===== src/rtl/ddr3_cmd_responder.sv =====
// DDR3 command-bus responder: decodes commands, tracks per-bank open rows and timers,
// returns address-derived read bursts CL cycles after each legal RD. Stats via DDR3_RESP_STATS_EN.
module ddr3_cmd_responder #(
  parameter int CL   = 6,
  parameter int TRCD = 6,
  parameter int TRP  = 6,
  parameter int TRAS = 15,
  parameter int TCCD = 4
) (
  input  logic        clk,
  input  logic        rst_n,
  input  logic        cke,
  input  logic        cs_n,
  input  logic        ras_n,
  input  logic        cas_n,
  input  logic        we_n,
  input  logic [2:0]  ba,
  input  logic [13:0] addr,
  output logic        rd_valid,
  output logic [63:0] rd_data,
  output logic [7:0]  bank_open,
  output logic        err_valid,
  output logic [2:0]  err_code,
  output logic [15:0] viol_count,
  output logic [31:0] act_count,
  output logic [31:0] rd_count,
  output logic [31:0] wr_count,
  output logic [31:0] pre_count
);

  localparam logic [2:0] CMD_MRS = 3'b000;
  localparam logic [2:0] CMD_REF = 3'b001;
  localparam logic [2:0] CMD_PRE = 3'b010;
  localparam logic [2:0] CMD_ACT = 3'b011;
  localparam logic [2:0] CMD_WR  = 3'b100;
  localparam logic [2:0] CMD_RD  = 3'b101;

  localparam logic [4:0] CNT_MAX = 5'd31;
  localparam logic [4:0] T_RCD   = 5'(TRCD);
  localparam logic [4:0] T_RP    = 5'(TRP);
  localparam logic [4:0] T_RAS   = 5'(TRAS);
  localparam logic [4:0] T_CCD   = 5'(TCCD);

  // Age counters hold d = cycles since the last command of that kind (1 the cycle after it).
  logic [7:0]  open_q;
  logic [13:0] row_q     [8];
  logic [4:0]  act_age_q [8];
  logic [4:0]  pre_age_q [8];
  logic [4:0]  rw_age_q;

  logic [CL-1:0] pipe_v;
  logic [63:0]   pipe_d [CL];

  logic        err_valid_q;
  logic [2:0]  err_code_q;
  logic [15:0] viol_count_q;

  logic       cmd_en;
  logic [2:0] cmd;
  logic       pre_all_ras;
  logic [2:0] err_c;
  logic       legal;
  logic       do_act, do_rd, do_wr, do_pre;
  logic [31:0] rd_word;

  function automatic logic [4:0] sat_inc(input logic [4:0] v);
    return (v == CNT_MAX) ? v : v + 5'd1;
  endfunction

  always_comb begin
    cmd_en      = cke & ~cs_n;
    cmd         = {ras_n, cas_n, we_n};
    pre_all_ras = 1'b0;
    for (int b = 0; b < 8; b++) begin
      if (open_q[b] && (act_age_q[b] < T_RAS)) pre_all_ras = 1'b1;
    end
    err_c = 3'd0;
    if (cmd_en) begin
      case (cmd)
        CMD_RD, CMD_WR: begin
          if (!open_q[ba])                err_c = 3'd1;
          else if (act_age_q[ba] < T_RCD) err_c = 3'd3;
          else if (rw_age_q < T_CCD)      err_c = 3'd6;
        end
        CMD_ACT: begin
          if (open_q[ba])                 err_c = 3'd2;
          else if (pre_age_q[ba] < T_RP)  err_c = 3'd4;
        end
        CMD_PRE: begin
          if (addr[10] ? pre_all_ras : (open_q[ba] && (act_age_q[ba] < T_RAS)))
            err_c = 3'd5;
        end
        CMD_REF: begin
          if (|open_q) err_c = 3'd7;
        end
        default: ;
      endcase
    end
    legal   = cmd_en && (err_c == 3'd0);
    do_act  = legal && (cmd == CMD_ACT);
    do_rd   = legal && (cmd == CMD_RD);
    do_wr   = legal && (cmd == CMD_WR);
    do_pre  = legal && (cmd == CMD_PRE);
    rd_word = {5'b0, ba, row_q[ba], addr[9:0]};
  end

  always_ff @(posedge clk or negedge rst_n) begin
    if (!rst_n) begin
      open_q   <= '0;
      rw_age_q <= CNT_MAX;
      for (int b = 0; b < 8; b++) begin
        row_q[b]     <= '0;
        act_age_q[b] <= CNT_MAX;
        pre_age_q[b] <= CNT_MAX;
      end
    end else begin
      rw_age_q <= sat_inc(rw_age_q);
      for (int b = 0; b < 8; b++) begin
        act_age_q[b] <= sat_inc(act_age_q[b]);
        pre_age_q[b] <= sat_inc(pre_age_q[b]);
      end
      if (do_act) begin
        open_q[ba]    <= 1'b1;
        row_q[ba]     <= addr;
        act_age_q[ba] <= 5'd1;
      end
      if (do_rd || do_wr) begin
        rw_age_q <= 5'd1;
        if (addr[10]) begin
          open_q[ba]    <= 1'b0;
          pre_age_q[ba] <= 5'd1;
        end
      end
      // A PRE to a closed bank leaves its tRP timer untouched.
      if (do_pre) begin
        for (int b = 0; b < 8; b++) begin
          if (open_q[b] && (addr[10] || (ba == 3'(b)))) begin
            open_q[b]    <= 1'b0;
            pre_age_q[b] <= 5'd1;
          end
        end
      end
    end
  end

  // rd_valid and err_valid are single-cycle strobes with no back-pressure; the
  // consumer must take rd_data/err_code in the cycle the strobe is high.
  always_ff @(posedge clk or negedge rst_n) begin
    if (!rst_n) begin
      pipe_v       <= '0;
      err_valid_q  <= 1'b0;
      err_code_q   <= 3'd0;
      viol_count_q <= 16'd0;
      for (int i = 0; i < CL; i++) pipe_d[i] <= '0;
    end else begin
      // Data only advances alongside a valid entry, so the last stage holds the latest burst.
      for (int i = CL - 1; i > 0; i--) begin
        pipe_v[i] <= pipe_v[i-1];
        if (pipe_v[i-1]) pipe_d[i] <= pipe_d[i-1];
      end
      pipe_v[0] <= do_rd;
      if (do_rd) pipe_d[0] <= {rd_word, ~rd_word};
      err_valid_q <= (err_c != 3'd0);
      if (err_c != 3'd0) begin
        err_code_q <= err_c;
        if (viol_count_q != 16'hFFFF) viol_count_q <= viol_count_q + 16'd1;
      end
    end
  end

  assign rd_valid   = pipe_v[CL-1];
  assign rd_data    = pipe_d[CL-1];
  assign bank_open  = open_q;
  assign err_valid  = err_valid_q;
  assign err_code   = err_code_q;
  assign viol_count = viol_count_q;

`ifdef DDR3_RESP_STATS_EN
  logic [31:0] stat_act_q, stat_rd_q, stat_wr_q, stat_pre_q;

  always_ff @(posedge clk or negedge rst_n) begin
    if (!rst_n) begin
      stat_act_q <= '0;
      stat_rd_q  <= '0;
      stat_wr_q  <= '0;
      stat_pre_q <= '0;
    end else begin
      if (do_act) stat_act_q <= stat_act_q + 32'd1;
      if (do_rd)  stat_rd_q  <= stat_rd_q + 32'd1;
      if (do_wr)  stat_wr_q  <= stat_wr_q + 32'd1;
      if (do_pre) stat_pre_q <= stat_pre_q + 32'd1;
    end
  end

  assign act_count = stat_act_q;
  assign rd_count  = stat_rd_q;
  assign wr_count  = stat_wr_q;
  assign pre_count = stat_pre_q;
`else
  assign act_count = 32'd0;
  assign rd_count  = 32'd0;
  assign wr_count  = 32'd0;
  assign pre_count = 32'd0;
`endif

endmodule


===== config.mk =====
export PLATFORM = asap7
export DESIGN_NAME = ddr3_cmd_responder
export DESIGN_NICKNAME = d
export VERILOG_FILES = /design/src/rtl/ddr3_cmd_responder.sv
export SDC_FILE = /design/constraint.sdc
export NUM_CORES = 1
export LEC_CHECK = 0
export BUFFER_PORTS_ARGS = -buffer_cell BUFx2_ASAP7_75t_R
export CORE_MARGIN = 0.75
export CORE_UTILIZATION = 35
export CORNER = BC
export CTS_BUF_LIST = BUFx8_ASAP7_75t_R
export DETAILED_ROUTE_END_ITERATION = 10
export GPL_TIMING_DRIVEN = 0
export PLACE_DENSITY = 0.55
export REMOVE_ABC_BUFFERS = 1
export SKIP_CTS_REPAIR_TIMING = 1
export SYNTH_ARGS = -nofsm -noshare
export SYNTH_HDL_FRONTEND = slang
export SYNTH_SLANG_ARGS = --single-unit
export TNS_END_PERCENT = 10

===== constraint.sdc =====
# times in ps, capacitances in fF
create_clock -name clk -period 830 [get_ports clk]
set_input_delay 166 -clock clk [delete_from_list [all_inputs] [get_ports clk]]
set_output_delay 166 -clock clk [all_outputs]
set_load 0.5 [all_outputs]

==> results of run 1 <==
-- logic make-up after synthesis --
family                    count (synthesis)  synth area share
other                                     2          0.000218
buffers and inverters                   600            0.0948
DFF                                     561             0.529
AOI/OAI and AO/OA                       647             0.182
and+or+nand+nor                         793             0.182
xor gates and xnor gates                 30            0.0120
-- layout make-up --
cell class,instances,share of cell area
clock buffers,89,0.0347
inverters,246,0.0241
flip-flops and latches,561,0.473
tie cells,694,0.0676
well taps,313,0.0203
multi-input cells,1470,0.337
repair buffers,143,0.0375
clock inverters,36,0.00594
-- registers in the layout, indices dropped and copies added, names as in the netlist --
signal      flops
pipe_d        275
row_q         112
rd_data        55
act_age_q      40
pre_age_q      40
viol_count     16
bank_open       8
pipe_v          6
rw_age_q        5
err_code        3
err_valid       1
-- routing by layer --
| layer | vias to the layer above | share of wire | wire length, um | global-route usage |
|---|---|---|---|---|
| M7 | - | 0 | 0 | 0 |
| M6 | 0 | 0 | 0 | 0 |
| M5 | 0 | 0.041 | 323 | 0.0222 |
| M4 | 308 | 0.077 | 613 | 0.0194 |
| M3 | 1151 | 0.48 | 3840 | 0.151 |
| M2 | 14600 | 0.40 | 3150 | 0.181 |
| M1 | 9056 | - | - | - |
-- worst paths after layout --
check,start,end,slack [ps],cells after the start
hold reg to reg,pipe_d[267]$_DFFE_PN0P_,pipe_d[203]$_DFFE_PN0P_,35,1
setup reg to reg,bank_open[2]$_DFF_PN0_,act_age_q[8]$_DFF_PN1_,340,9
hold / removal,pipe_d[267]$_DFFE_PN0P_,pipe_d[203]$_DFFE_PN0P_,35,1
setup / recovery,ba[2],act_age_q[8]$_DFF_PN1_,86,10
max in group asynchronous,rst_n,pre_age_q[20]$_DFF_PN1_,429,4
min in group asynchronous,rst_n,rd_data[4]$_DFFE_PN0P_,100,1
-- cell usage after synthesis, drive strengths merged --
library cell / n
AO31: 3
AO33: 2
NOR3: 1
OA211: 24
BUF: 354
INV: 246
AO211: 1
DFFASRHQN: 561
AND4: 135
OR4: 20
OA22: 4
AND3: 69
OA21: 222
OR3: 62
XOR2: 7
AO21: 85
AOI221: 1
XNOR2: 23
NAND3: 5
OAI21: 20
OAI22: 1
NOR2: 44
AOI211: 4
OA31: 5
AND5: 5
OA222: 29
NAND2: 261
AO32: 2
AOI21: 236
AO22: 1
AOI22: 5
TIEHI: 1
TIELO: 1
OR5: 12
OR2: 15
AO221: 2
AND2: 164
-- per-stage QoR --
step / worst slack [ps] / cells
2_1_floorplan: 144 / 2971
3_3_place_gp: -445 / 3395
3_5_place_dp: 52.2 / 3425
4_1_cts: 130 / 3550
5_1_grt: 111 / 3552
6_report: 86.4 / 3552
-- power breakdown --
part / leakage [nW] / internal (mW) / switching, mW / total [mW]
Clock: 14.7 / 0.496 / 0.385 / 0.882
Sequential: 66.4 / 1.22 / 0.187 / 1.41
Combinational: 150 / 0.429 / 0.341 / 0.770
Total: 231 / 2.14 / 0.914 / 3.06
==> flow_metrics.py, run 1 <==
metrics = {
    "sta": {
        "max_freq_mhz": 1340,
        "final_period_minus_worst_setup_slack_ps": 744,
        "setup_violations": 0,
        "finalHoldViolCount": 0,
        "skew_ps": 7.15,
        "drv_slew": 98,
        "relSlewSlack": -0.188,
        "whs_ps": 35.2,
        "rsz0062_at_grt": "no",
        "fin_setup_tns_ps": 0,
        "period_share": 0.896,
        "worstMarginPinSlew_ps": 380,
    },
    "synth": {
        "synth_top_cell_area_share": 0.529,
        "synthesis.area_um2": 402,
        "synth_warnings": 1,
        "ys_seq_area_frac": 0.529,
        "syn_inst": 2633,
        "synth_top_area_cell": "DFFASRHQNx1",
        "synthDistinctLibCells": 47,
        "yosys-top-cells-area": "DFFASRHQNx1, AOI21x1, BUFx2, NAND2x1, OA21x2",
        "synth_seq_cells": 561,
        "avgSynthCellArea_um2": 0.153,
    },
    "setup_path": {
        "path_class": "input port to flip-flop",
        "path_buf_inv": 2,
        "worstPathRequired_ps": 883,
        "cp-end-kind": "flip-flop",
        "worst_ep_arrival_time_ps": 797,
        "max_stage_delay_ps": 143,
        "crit_path_cell_trace": "BUFx2, INVx1, OA211x2, OR3x1, AND4x1, AO211x2, AO22x2, AND3x4, NAND3x1, AND3x1",
        "crit_fanout": 123,
        "critPathTopFamily": "simple AND/OR/NAND/NOR gates",
        "slowest_stage": "NAND3x1",
        "start_kind": "input port",
    },
    "clock_tree": {
        "cts_root_buf": "BUFx8",
        "path_clk_slew_ps": 11,
        "clkLatencyLatePin_ps": 74,
        "cts_buffers": 70,
        "clkSinkCount": 561,
        "cts.path.max_buffers": 3,
        "cts_tree": "done",
        "htree_levels": 3,
    },
    "die": {
        "io_pins": 245,
        "dieWidth_um": 35.4,
        "die_h_um": 35.4,
        "core-area_um2": 1140,
        "start_util": 0.352,
        "core.rowCount": 125,
        "die_area_um2": 1250,
    },
    "final_layout": {
        "syn2layout_area_growth_pct": 11.8,
        "postLayoutCellArea_um2": 449,
        "multi_input_area_um2": 151,
        "register_area_um2": 213,
        "final_core_util": 0.393,
        "drive_gt1_frac": 0.232,
        "nets": 3210,
        "layout_common_cells": "DFFASRHQNx1, TIEHIx1, INVx1",
        "fillers": 5720,
        "n_antenna_cell": 0,
    },
    "detailed_routing": {
        "num_vias": 25100,
        "dr.pass1.iters": 4,
        "ant_nets": 0,
        "drc": 0,
        "drt-vias-per-instance": 7.07,
        "wire_per_inst_um": 2.23,
        "routed_wl_um": 7930,
        "drtIter0Drc": 544,
    },
    "placement": {
        "dp_hpwl_um": 4950,
        "dpl_cell_area_um2": 431,
        "gp_congestion": 0.541,
        "portBuffers": 111,
    },
    "run_status": {
        "violations": "slew limit",
        "status": "finished, violations left",
    },
    "power_and_ir_drop": {
        "p_leak_nw": 231,
        "power.total_mw": 3.06,
        "cellPowerDensity_nw_per_um2": 6800,
        "ir_worst_vdd_mv": 1.87,
    },
    "global_route": {
        "track_usage": 0.0762,
        "grt_pass1_wl_um": 12400,
        "grt_max_degree": 124,
        "grt_pass1_vias": 22500,
        "overflow": 0,
    },
    "hold_path": {
        "hold_class": "flip-flop to flip-flop",
    },
    "flow_run": {
        "max_cap_viol_count": 0,
    },
}
(Power assumes the default switching activity.)
==> inputs of run 2 (changes only) <==
CORE_UTILIZATION = 55   (was 35)
PLACE_DENSITY = 0.78   (was 0.55)
==> flow_metrics.py, run 2 (synthesized netlist as in run 1, its figures left out) <==
metrics = {
    "global_route": {
        "grt_max_degree": 124,
        "track_usage": 0.108,
        "grt_pass1_wl_um": 11800,
        "grt_pass1_vias": 23500,
        "overflow": 0,
    },
    "die": {
        "die_area_um2": 814,
        "core-area_um2": 722,
        "core.rowCount": 99,
        "io_pins": 245,
        "dieWidth_um": 28.5,
        "die_h_um": 28.5,
        "start_util": 0.557,
    },
    "detailed_routing": {
        "drc": 0,
        "wire_per_inst_um": 2.11,
        "drt-vias-per-instance": 7.28,
        "routed_wl_um": 7300,
        "ant_nets": 0,
        "drtIter0Drc": 744,
        "num_vias": 25200,
        "dr.pass1.iters": 4,
    },
    "setup_path": {
        "path_class": "input port to flip-flop",
        "critPathTopFamily": "simple AND/OR/NAND/NOR gates",
        "start_kind": "input port",
        "crit_fanout": 123,
        "worstPathRequired_ps": 883,
        "reg2reg_from": "act_age_q[1]$_DFF_PN1_",
        "crit_start": "ba[2]",
        "r2r-end": "act_age_q[6]$_DFF_PN1_",
        "rr_worst_depth": 9,
        "r2r_setup_slack_ps": 384,
        "path_buf_inv": 2,
        "crit_path_cell_trace": "BUFx2, INVx1, OA211x2, OR3x1, AND4x1, AO211x2, AO22x2, AND3x4, NAND3x1, AND3x1",
        "worst_ep_arrival_time_ps": 735,
        "slowest_stage": "NAND3x1",
        "cp-end-kind": "flip-flop",
        "max_stage_delay_ps": 121,
    },
    "final_layout": {
        "largest_reg_flops": 275,
        "syn2layout_area_growth_pct": 10.2,
        "multi_input_area_um2": 151,
        "fillers": 3594,
        "layout_common_cells": "DFFASRHQNx1, TIEHIx1, INVx1",
        "top_register": "pipe_d",
        "n_antenna_cell": 0,
        "nets": 3197,
        "drive_gt1_frac": 0.228,
        "register_area_um2": 213,
    },
    "power_and_ir_drop": {
        "p_int_mw": 2.09,
        "power.share.clock": 0.268,
        "p_seq_frac": 0.472,
        "ir_worst_vdd_mv": 2.94,
        "power_frac_comb": 0.260,
        "switching_power_mw": 0.894,
        "p_leak_nw": 227,
        "p_sw_frac": 0.299,
        "cellPowerDensity_nw_per_um2": 6750,
    },
    "clock_tree": {
        "clkSinkCount": 561,
        "cts.path.max_buffers": 3,
        "path_clk_slew_ps": 12,
        "htree_levels": 3,
        "clkLatencyLatePin_ps": 69,
        "cts_tree": "done",
        "cts_buffers": 66,
        "cts_root_buf": "BUFx8",
    },
    "hold_path": {
        "hp-start": "pipe_d[271]$_DFFE_PN0P_",
        "hold_path_depth": 1,
        "hold_class": "flip-flop to flip-flop",
        "min_to": "pipe_d[207]$_DFFE_PN0P_",
    },
    "sta": {
        "rsz0062_at_grt": "no",
        "final_period_minus_worst_setup_slack_ps": 683,
        "drv_slew": 61,
        "setup_violations": 0,
        "relSlewSlack": -0.0703,
        "max_freq_mhz": 1460,
        "skew_ps": 6.02,
        "whs_ps": 35.5,
        "period_share": 0.822,
        "worstMarginPinSlew_ps": 343,
        "finalHoldViolCount": 0,
        "layout_setup_ws_ps": 147,
    },
    "placement": {
        "pre_cts_ws_ps": 82.3,
        "gp_congestion": 0.568,
        "dp_hpwl_um": 4740,
        "portBuffers": 111,
    },
    "run_status": {
        "status": "finished, violations left",
        "violations": "slew limit",
    },
    "flow_run": {
        "max_cap_viol_count": 0,
    },
}
## run 2: changes by cell type in the layout (fill, tap and decap cells not counted), moves of 2 or more
cell,delta
INVx1,-9
BUFx8,-8
BUFx10,-3
BUFx12f,-3
BUFx16f,-2
BUFx24,+2
BUFx6f,-2
CKINVDCx6p67,-2
INVx2,+2
## run 2: layout make-up
type                    instances  area share
tie cells                     694      0.0685
inverters                     246      0.0245
flip-flops and latches        561       0.480
repair buffers                134      0.0342
clock buffers                  81      0.0320
clock inverters                25     0.00286
multi-input cells            1470       0.341
well taps                     248      0.0163
## run 2: worst max-delay path by stage
stage                                         to  slack [ps]  depth (start not counted)
after global routing      act_age_q[6]$_DFF_PN1_         132                         10
after CTS                 act_age_q[6]$_DFF_PN1_         155                         10
after detailed placement  act_age_q[6]$_DFF_PN1_          82                         10
final                     act_age_q[8]$_DFF_PN1_         147                         10
after floorplan           act_age_q[6]$_DFF_PN1_         144                          8
after global placement    act_age_q[7]$_DFF_PN1_        -358                          1
## run 2: per-layer routing
layer / part of all wire / wire length, um / track usage
M5: 0.042 / 307 / 0.0324
M2: 0.33 / 2410 / 0.247
M7: 0.00014 / 1 / 0
M3: 0.51 / 3730 / 0.224
M6: 0 / 0 / 0
M4: 0.12 / 851 / 0.0265
## run 2: power groups by stage
stage / sequential, mW / combinational (mW) / clock, mW
floorplan: 1.41 / 0.653 / 0
global placement: 1.46 / 0.756 / 0
detailed placement: 1.43 / 0.770 / 0
CTS: 1.41 / 0.776 / 0.807
global route: 1.42 / 0.817 / 0.840
finish: 1.41 / 0.777 / 0.802
## run 2: metrics by stage
step           setup TNS [ps]  std cells   util  power (mW)  cell area, um2
2_1_floorplan               0       2971      -        2.06             405
3_3_place_gp           -60403       3330  0.582        2.21             420
3_5_place_dp                0       3353  0.592        2.20             428
4_1_cts                     0       3459  0.614        2.99             443
5_1_grt                     0       3459  0.614        3.08             443
6_report                    0       3459  0.614        2.99             443
## run 2: worst reg2reg max path, delay by kind of cell (launching register included)
family / cells / stage delay, ps
DFF: 1 / 56
and+or+nand+nor: 4 / 227
AOI/OAI and AO/OA: 5 / 157
==> inputs of run 3 (changes only) <==
ABC_AREA = 1   (was not set)
PLACE_DENSITY = 0.81   (was 0.78)
clock period = 550 ps   (was 830 ps; I/O delays follow)
==> flow_metrics.py, run 3 <==
metrics = {
    "run_status": {
        "status": "finished clean",
    },
    "clock_tree": {
        "cts_buffers": 66,
        "cts_root_buf": "BUFx8",
        "clkSinkCount": 561,
        "cts_tree": "done",
        "clkLatencyLatePin_ps": 68,
        "cts.path.max_buffers": 3,
        "path_clk_slew_ps": 11,
        "htree_levels": 3,
    },
    "power_and_ir_drop": {
        "p_leak_nw": 220,
        "cellPowerDensity_nw_per_um2": 9560,
        "ir_worst_vdd_mv": 3.38,
        "power_frac_comb": 0.322,
        "p_int_mw": 3.03,
        "power.share.clock": 0.253,
        "switching_power_mw": 1.55,
        "power.total_mw": 4.57,
        "p_sw_frac": 0.338,
        "p_seq_frac": 0.425,
    },
    "sta": {
        "finalHoldViolCount": 0,
        "layout_setup_ws_ps": 0.100,
        "final_period_minus_worst_setup_slack_ps": 550,
        "worstMarginPinSlew_ps": 291,
        "fin_setup_tns_ps": 0,
        "skew_ps": 4.26,
        "setup_violations": 0,
        "period_share": 1.00,
        "relSlewSlack": 0.0892,
        "whs_ps": 36.3,
        "drv_slew": 0,
        "rsz0062_at_grt": "no",
        "max_freq_mhz": 1820,
    },
    "final_layout": {
        "final_common_cell": "NOR2x1",
        "fillers": 4013,
        "nets": 3659,
        "n_antenna_cell": 0,
        "top_register": "pipe_d",
        "syn2layout_area_growth_pct": 10.2,
        "layout_common_cells": "NOR2x1, DFFASRHQNx1, TIEHIx1",
        "largest_reg_flops": 275,
        "drive_gt1_frac": 0.135,
    },
    "hold_path": {
        "hold_class": "flip-flop to flip-flop",
        "hold_path_depth": 1,
    },
    "detailed_routing": {
        "dr.pass1.iters": 4,
        "m3_length_um": 3600,
        "drtIter0Drc": 641,
        "wirelength_m2_um": 2630,
        "routed_wl_um": 7320,
        "wl_m4_um": 886,
        "ant_nets": 0,
        "drt-vias-per-instance": 6.59,
        "drc": 0,
        "num_vias": 25900,
        "wire_per_inst_um": 1.86,
    },
    "synth": {
        "synthFlopType": "DFFASRHQNx1",
        "synth_most_common_cell": "NOR2x1",
        "synth_common_cells": "NOR2x1, DFFASRHQNx1, INVx1",
        "synth_warnings": 1,
        "ys_seq_area_frac": 0.490,
        "avgSynthCellArea_um2": 0.141,
        "synth_seq_cells": 561,
        "synthDistinctLibCells": 35,
        "synthesis.area_um2": 434,
        "syn_inst": 3081,
        "async_reset_ff_frac": 1.00,
        "synth_top_cell_area_share": 0.490,
        "yosys-top-cells-area": "DFFASRHQNx1, NOR2x1, AOI21x1, AO21x1, BUFx2",
        "synth_top_area_cell": "DFFASRHQNx1",
    },
    "setup_path": {
        "rr_worst_depth": 17,
        "max_stage_delay_ps": 84,
        "start_kind": "input port",
        "path_class": "input port to flip-flop",
        "worst_ep_arrival_time_ps": 609,
        "crit_path_cell_trace": "BUFx3, NAND2x1, INVx2, AOI22x1, AOI22x1, OAI21x1, NAND2x1, NAND2x1, OAI21x1, NAND3x2, NOR2x2, BUFx16f, BUFx16f, BUFx16f, AOI21x1, NOR2x1",
        "crit_fanout": 44,
        "slowest_stage": "NAND2x1",
        "cp-end-kind": "flip-flop",
        "worstPathRequired_ps": 610,
    },
    "placement": {
        "portBuffers": 111,
        "dp_hpwl_um": 4800,
        "gp_congestion": 0.549,
        "pre_cts_ws_ps": -157,
    },
    "die": {
        "die_h_um": 29.6,
        "core-area_um2": 781,
        "start_util": 0.556,
        "dieWidth_um": 29.6,
        "core.rowCount": 103,
        "die_area_um2": 876,
        "io_pins": 245,
    },
    "global_route": {
        "grt_pass1_wl_um": 11800,
        "grt_pass1_vias": 24300,
        "overflow": 0,
        "grt_max_degree": 123,
        "track_usage": 0.102,
    },
    "flow_run": {
        "max_cap_viol_count": 0,
    },
}
[run 3: changes by cell type after synthesis, sizes merged, moves of 30 or more]
cell   previous run  this run
NAND3             5        35
OAI21            20       155
AO22              1        56
INV             246       446
AND2            164       106
AND4            135         3
OA21            222        69
OR3              62         1
NOR2             44       632
AND3             69        19
NAND2           261        93
AO21             85       267
[run 3: kinds of logic after synthesis]
| family | after synthesis | synth area share |
|---|---|---|
| other | 2 | 0.000202 |
| AND/OR/NAND/NOR | 896 | 0.194 |
| AO/OA/AOI/OAI | 782 | 0.193 |
| flip-flops | 561 | 0.490 |
| XOR/XNOR | 38 | 0.0140 |
| buffers and inverters | 802 | 0.109 |
[run 3: area by class of cell]
class,instances,area (um2),share of cell area
Multi-Input combinational cell,1718,175,0.366
Clock inverter,26,1.49,0.00311
Inverter,446,19.8,0.0413
Tap cell,258,7.52,0.0157
Timing Repair Buffer,148,18.8,0.0392
Tie cell,694,30.4,0.0634
Sequential cell,561,213,0.444
Clock buffer,74,12.9,0.0271
[run 3: worst max-delay path, delay by kind of cell]
kind	cells	cell delay, ps
simple gates	6	183
buf+inv	5	157
compound gates	5	84
[run 3: per-layer routing]
metal | share of wire | GRT usage
M2 | 0.36 | 0.247
M3 | 0.49 | 0.208
M4 | 0.12 | 0.0274
M5 | 0.028 | 0.0222
M6 | 0 | 0
M7 | 0 | 0
[run 3: power by group through the flow]
stage / logic [mW] / clock network, mW / registers [mW]
2_1_floorplan: 1.27 / 0 / 1.94
3_3_place_gp: 1.44 / 0 / 2.01
3_5_place_dp: 1.47 / 0 / 1.97
4_1_cts: 1.47 / 1.17 / 1.94
5_1_grt: 1.55 / 1.22 / 1.96
6_report: 1.47 / 1.16 / 1.94
[run 3: path summary, 6_finish.rpt]
check                           slack, ps                       to                     from
worst max-delay path                  0.1    row_q[65]$_DFFE_PN0P_                    ba[0]
worst min-delay path                   36  pipe_d[223]$_DFFE_PN0P_  pipe_d[287]$_DFFE_PN0P_
worst max register to register        133    row_q[65]$_DFFE_PN0P_   act_age_q[1]$_DFF_PN1_
worst min register to register         36  pipe_d[223]$_DFFE_PN0P_  pipe_d[287]$_DFFE_PN0P_
max in group asynchronous             198  pipe_d[100]$_DFFE_PN0P_                    rst_n
min in group asynchronous              54    row_q[82]$_DFFE_PN0P_                    rst_n
[run 3: through the flow]
step,cell area [um2],util,std cells
detailed placement,462,0.592,3817
finish,479,0.613,3925
global placement,452,0.579,3786
global route,479,0.613,3925
CTS,476,0.610,3917
floorplan,436,-,3417
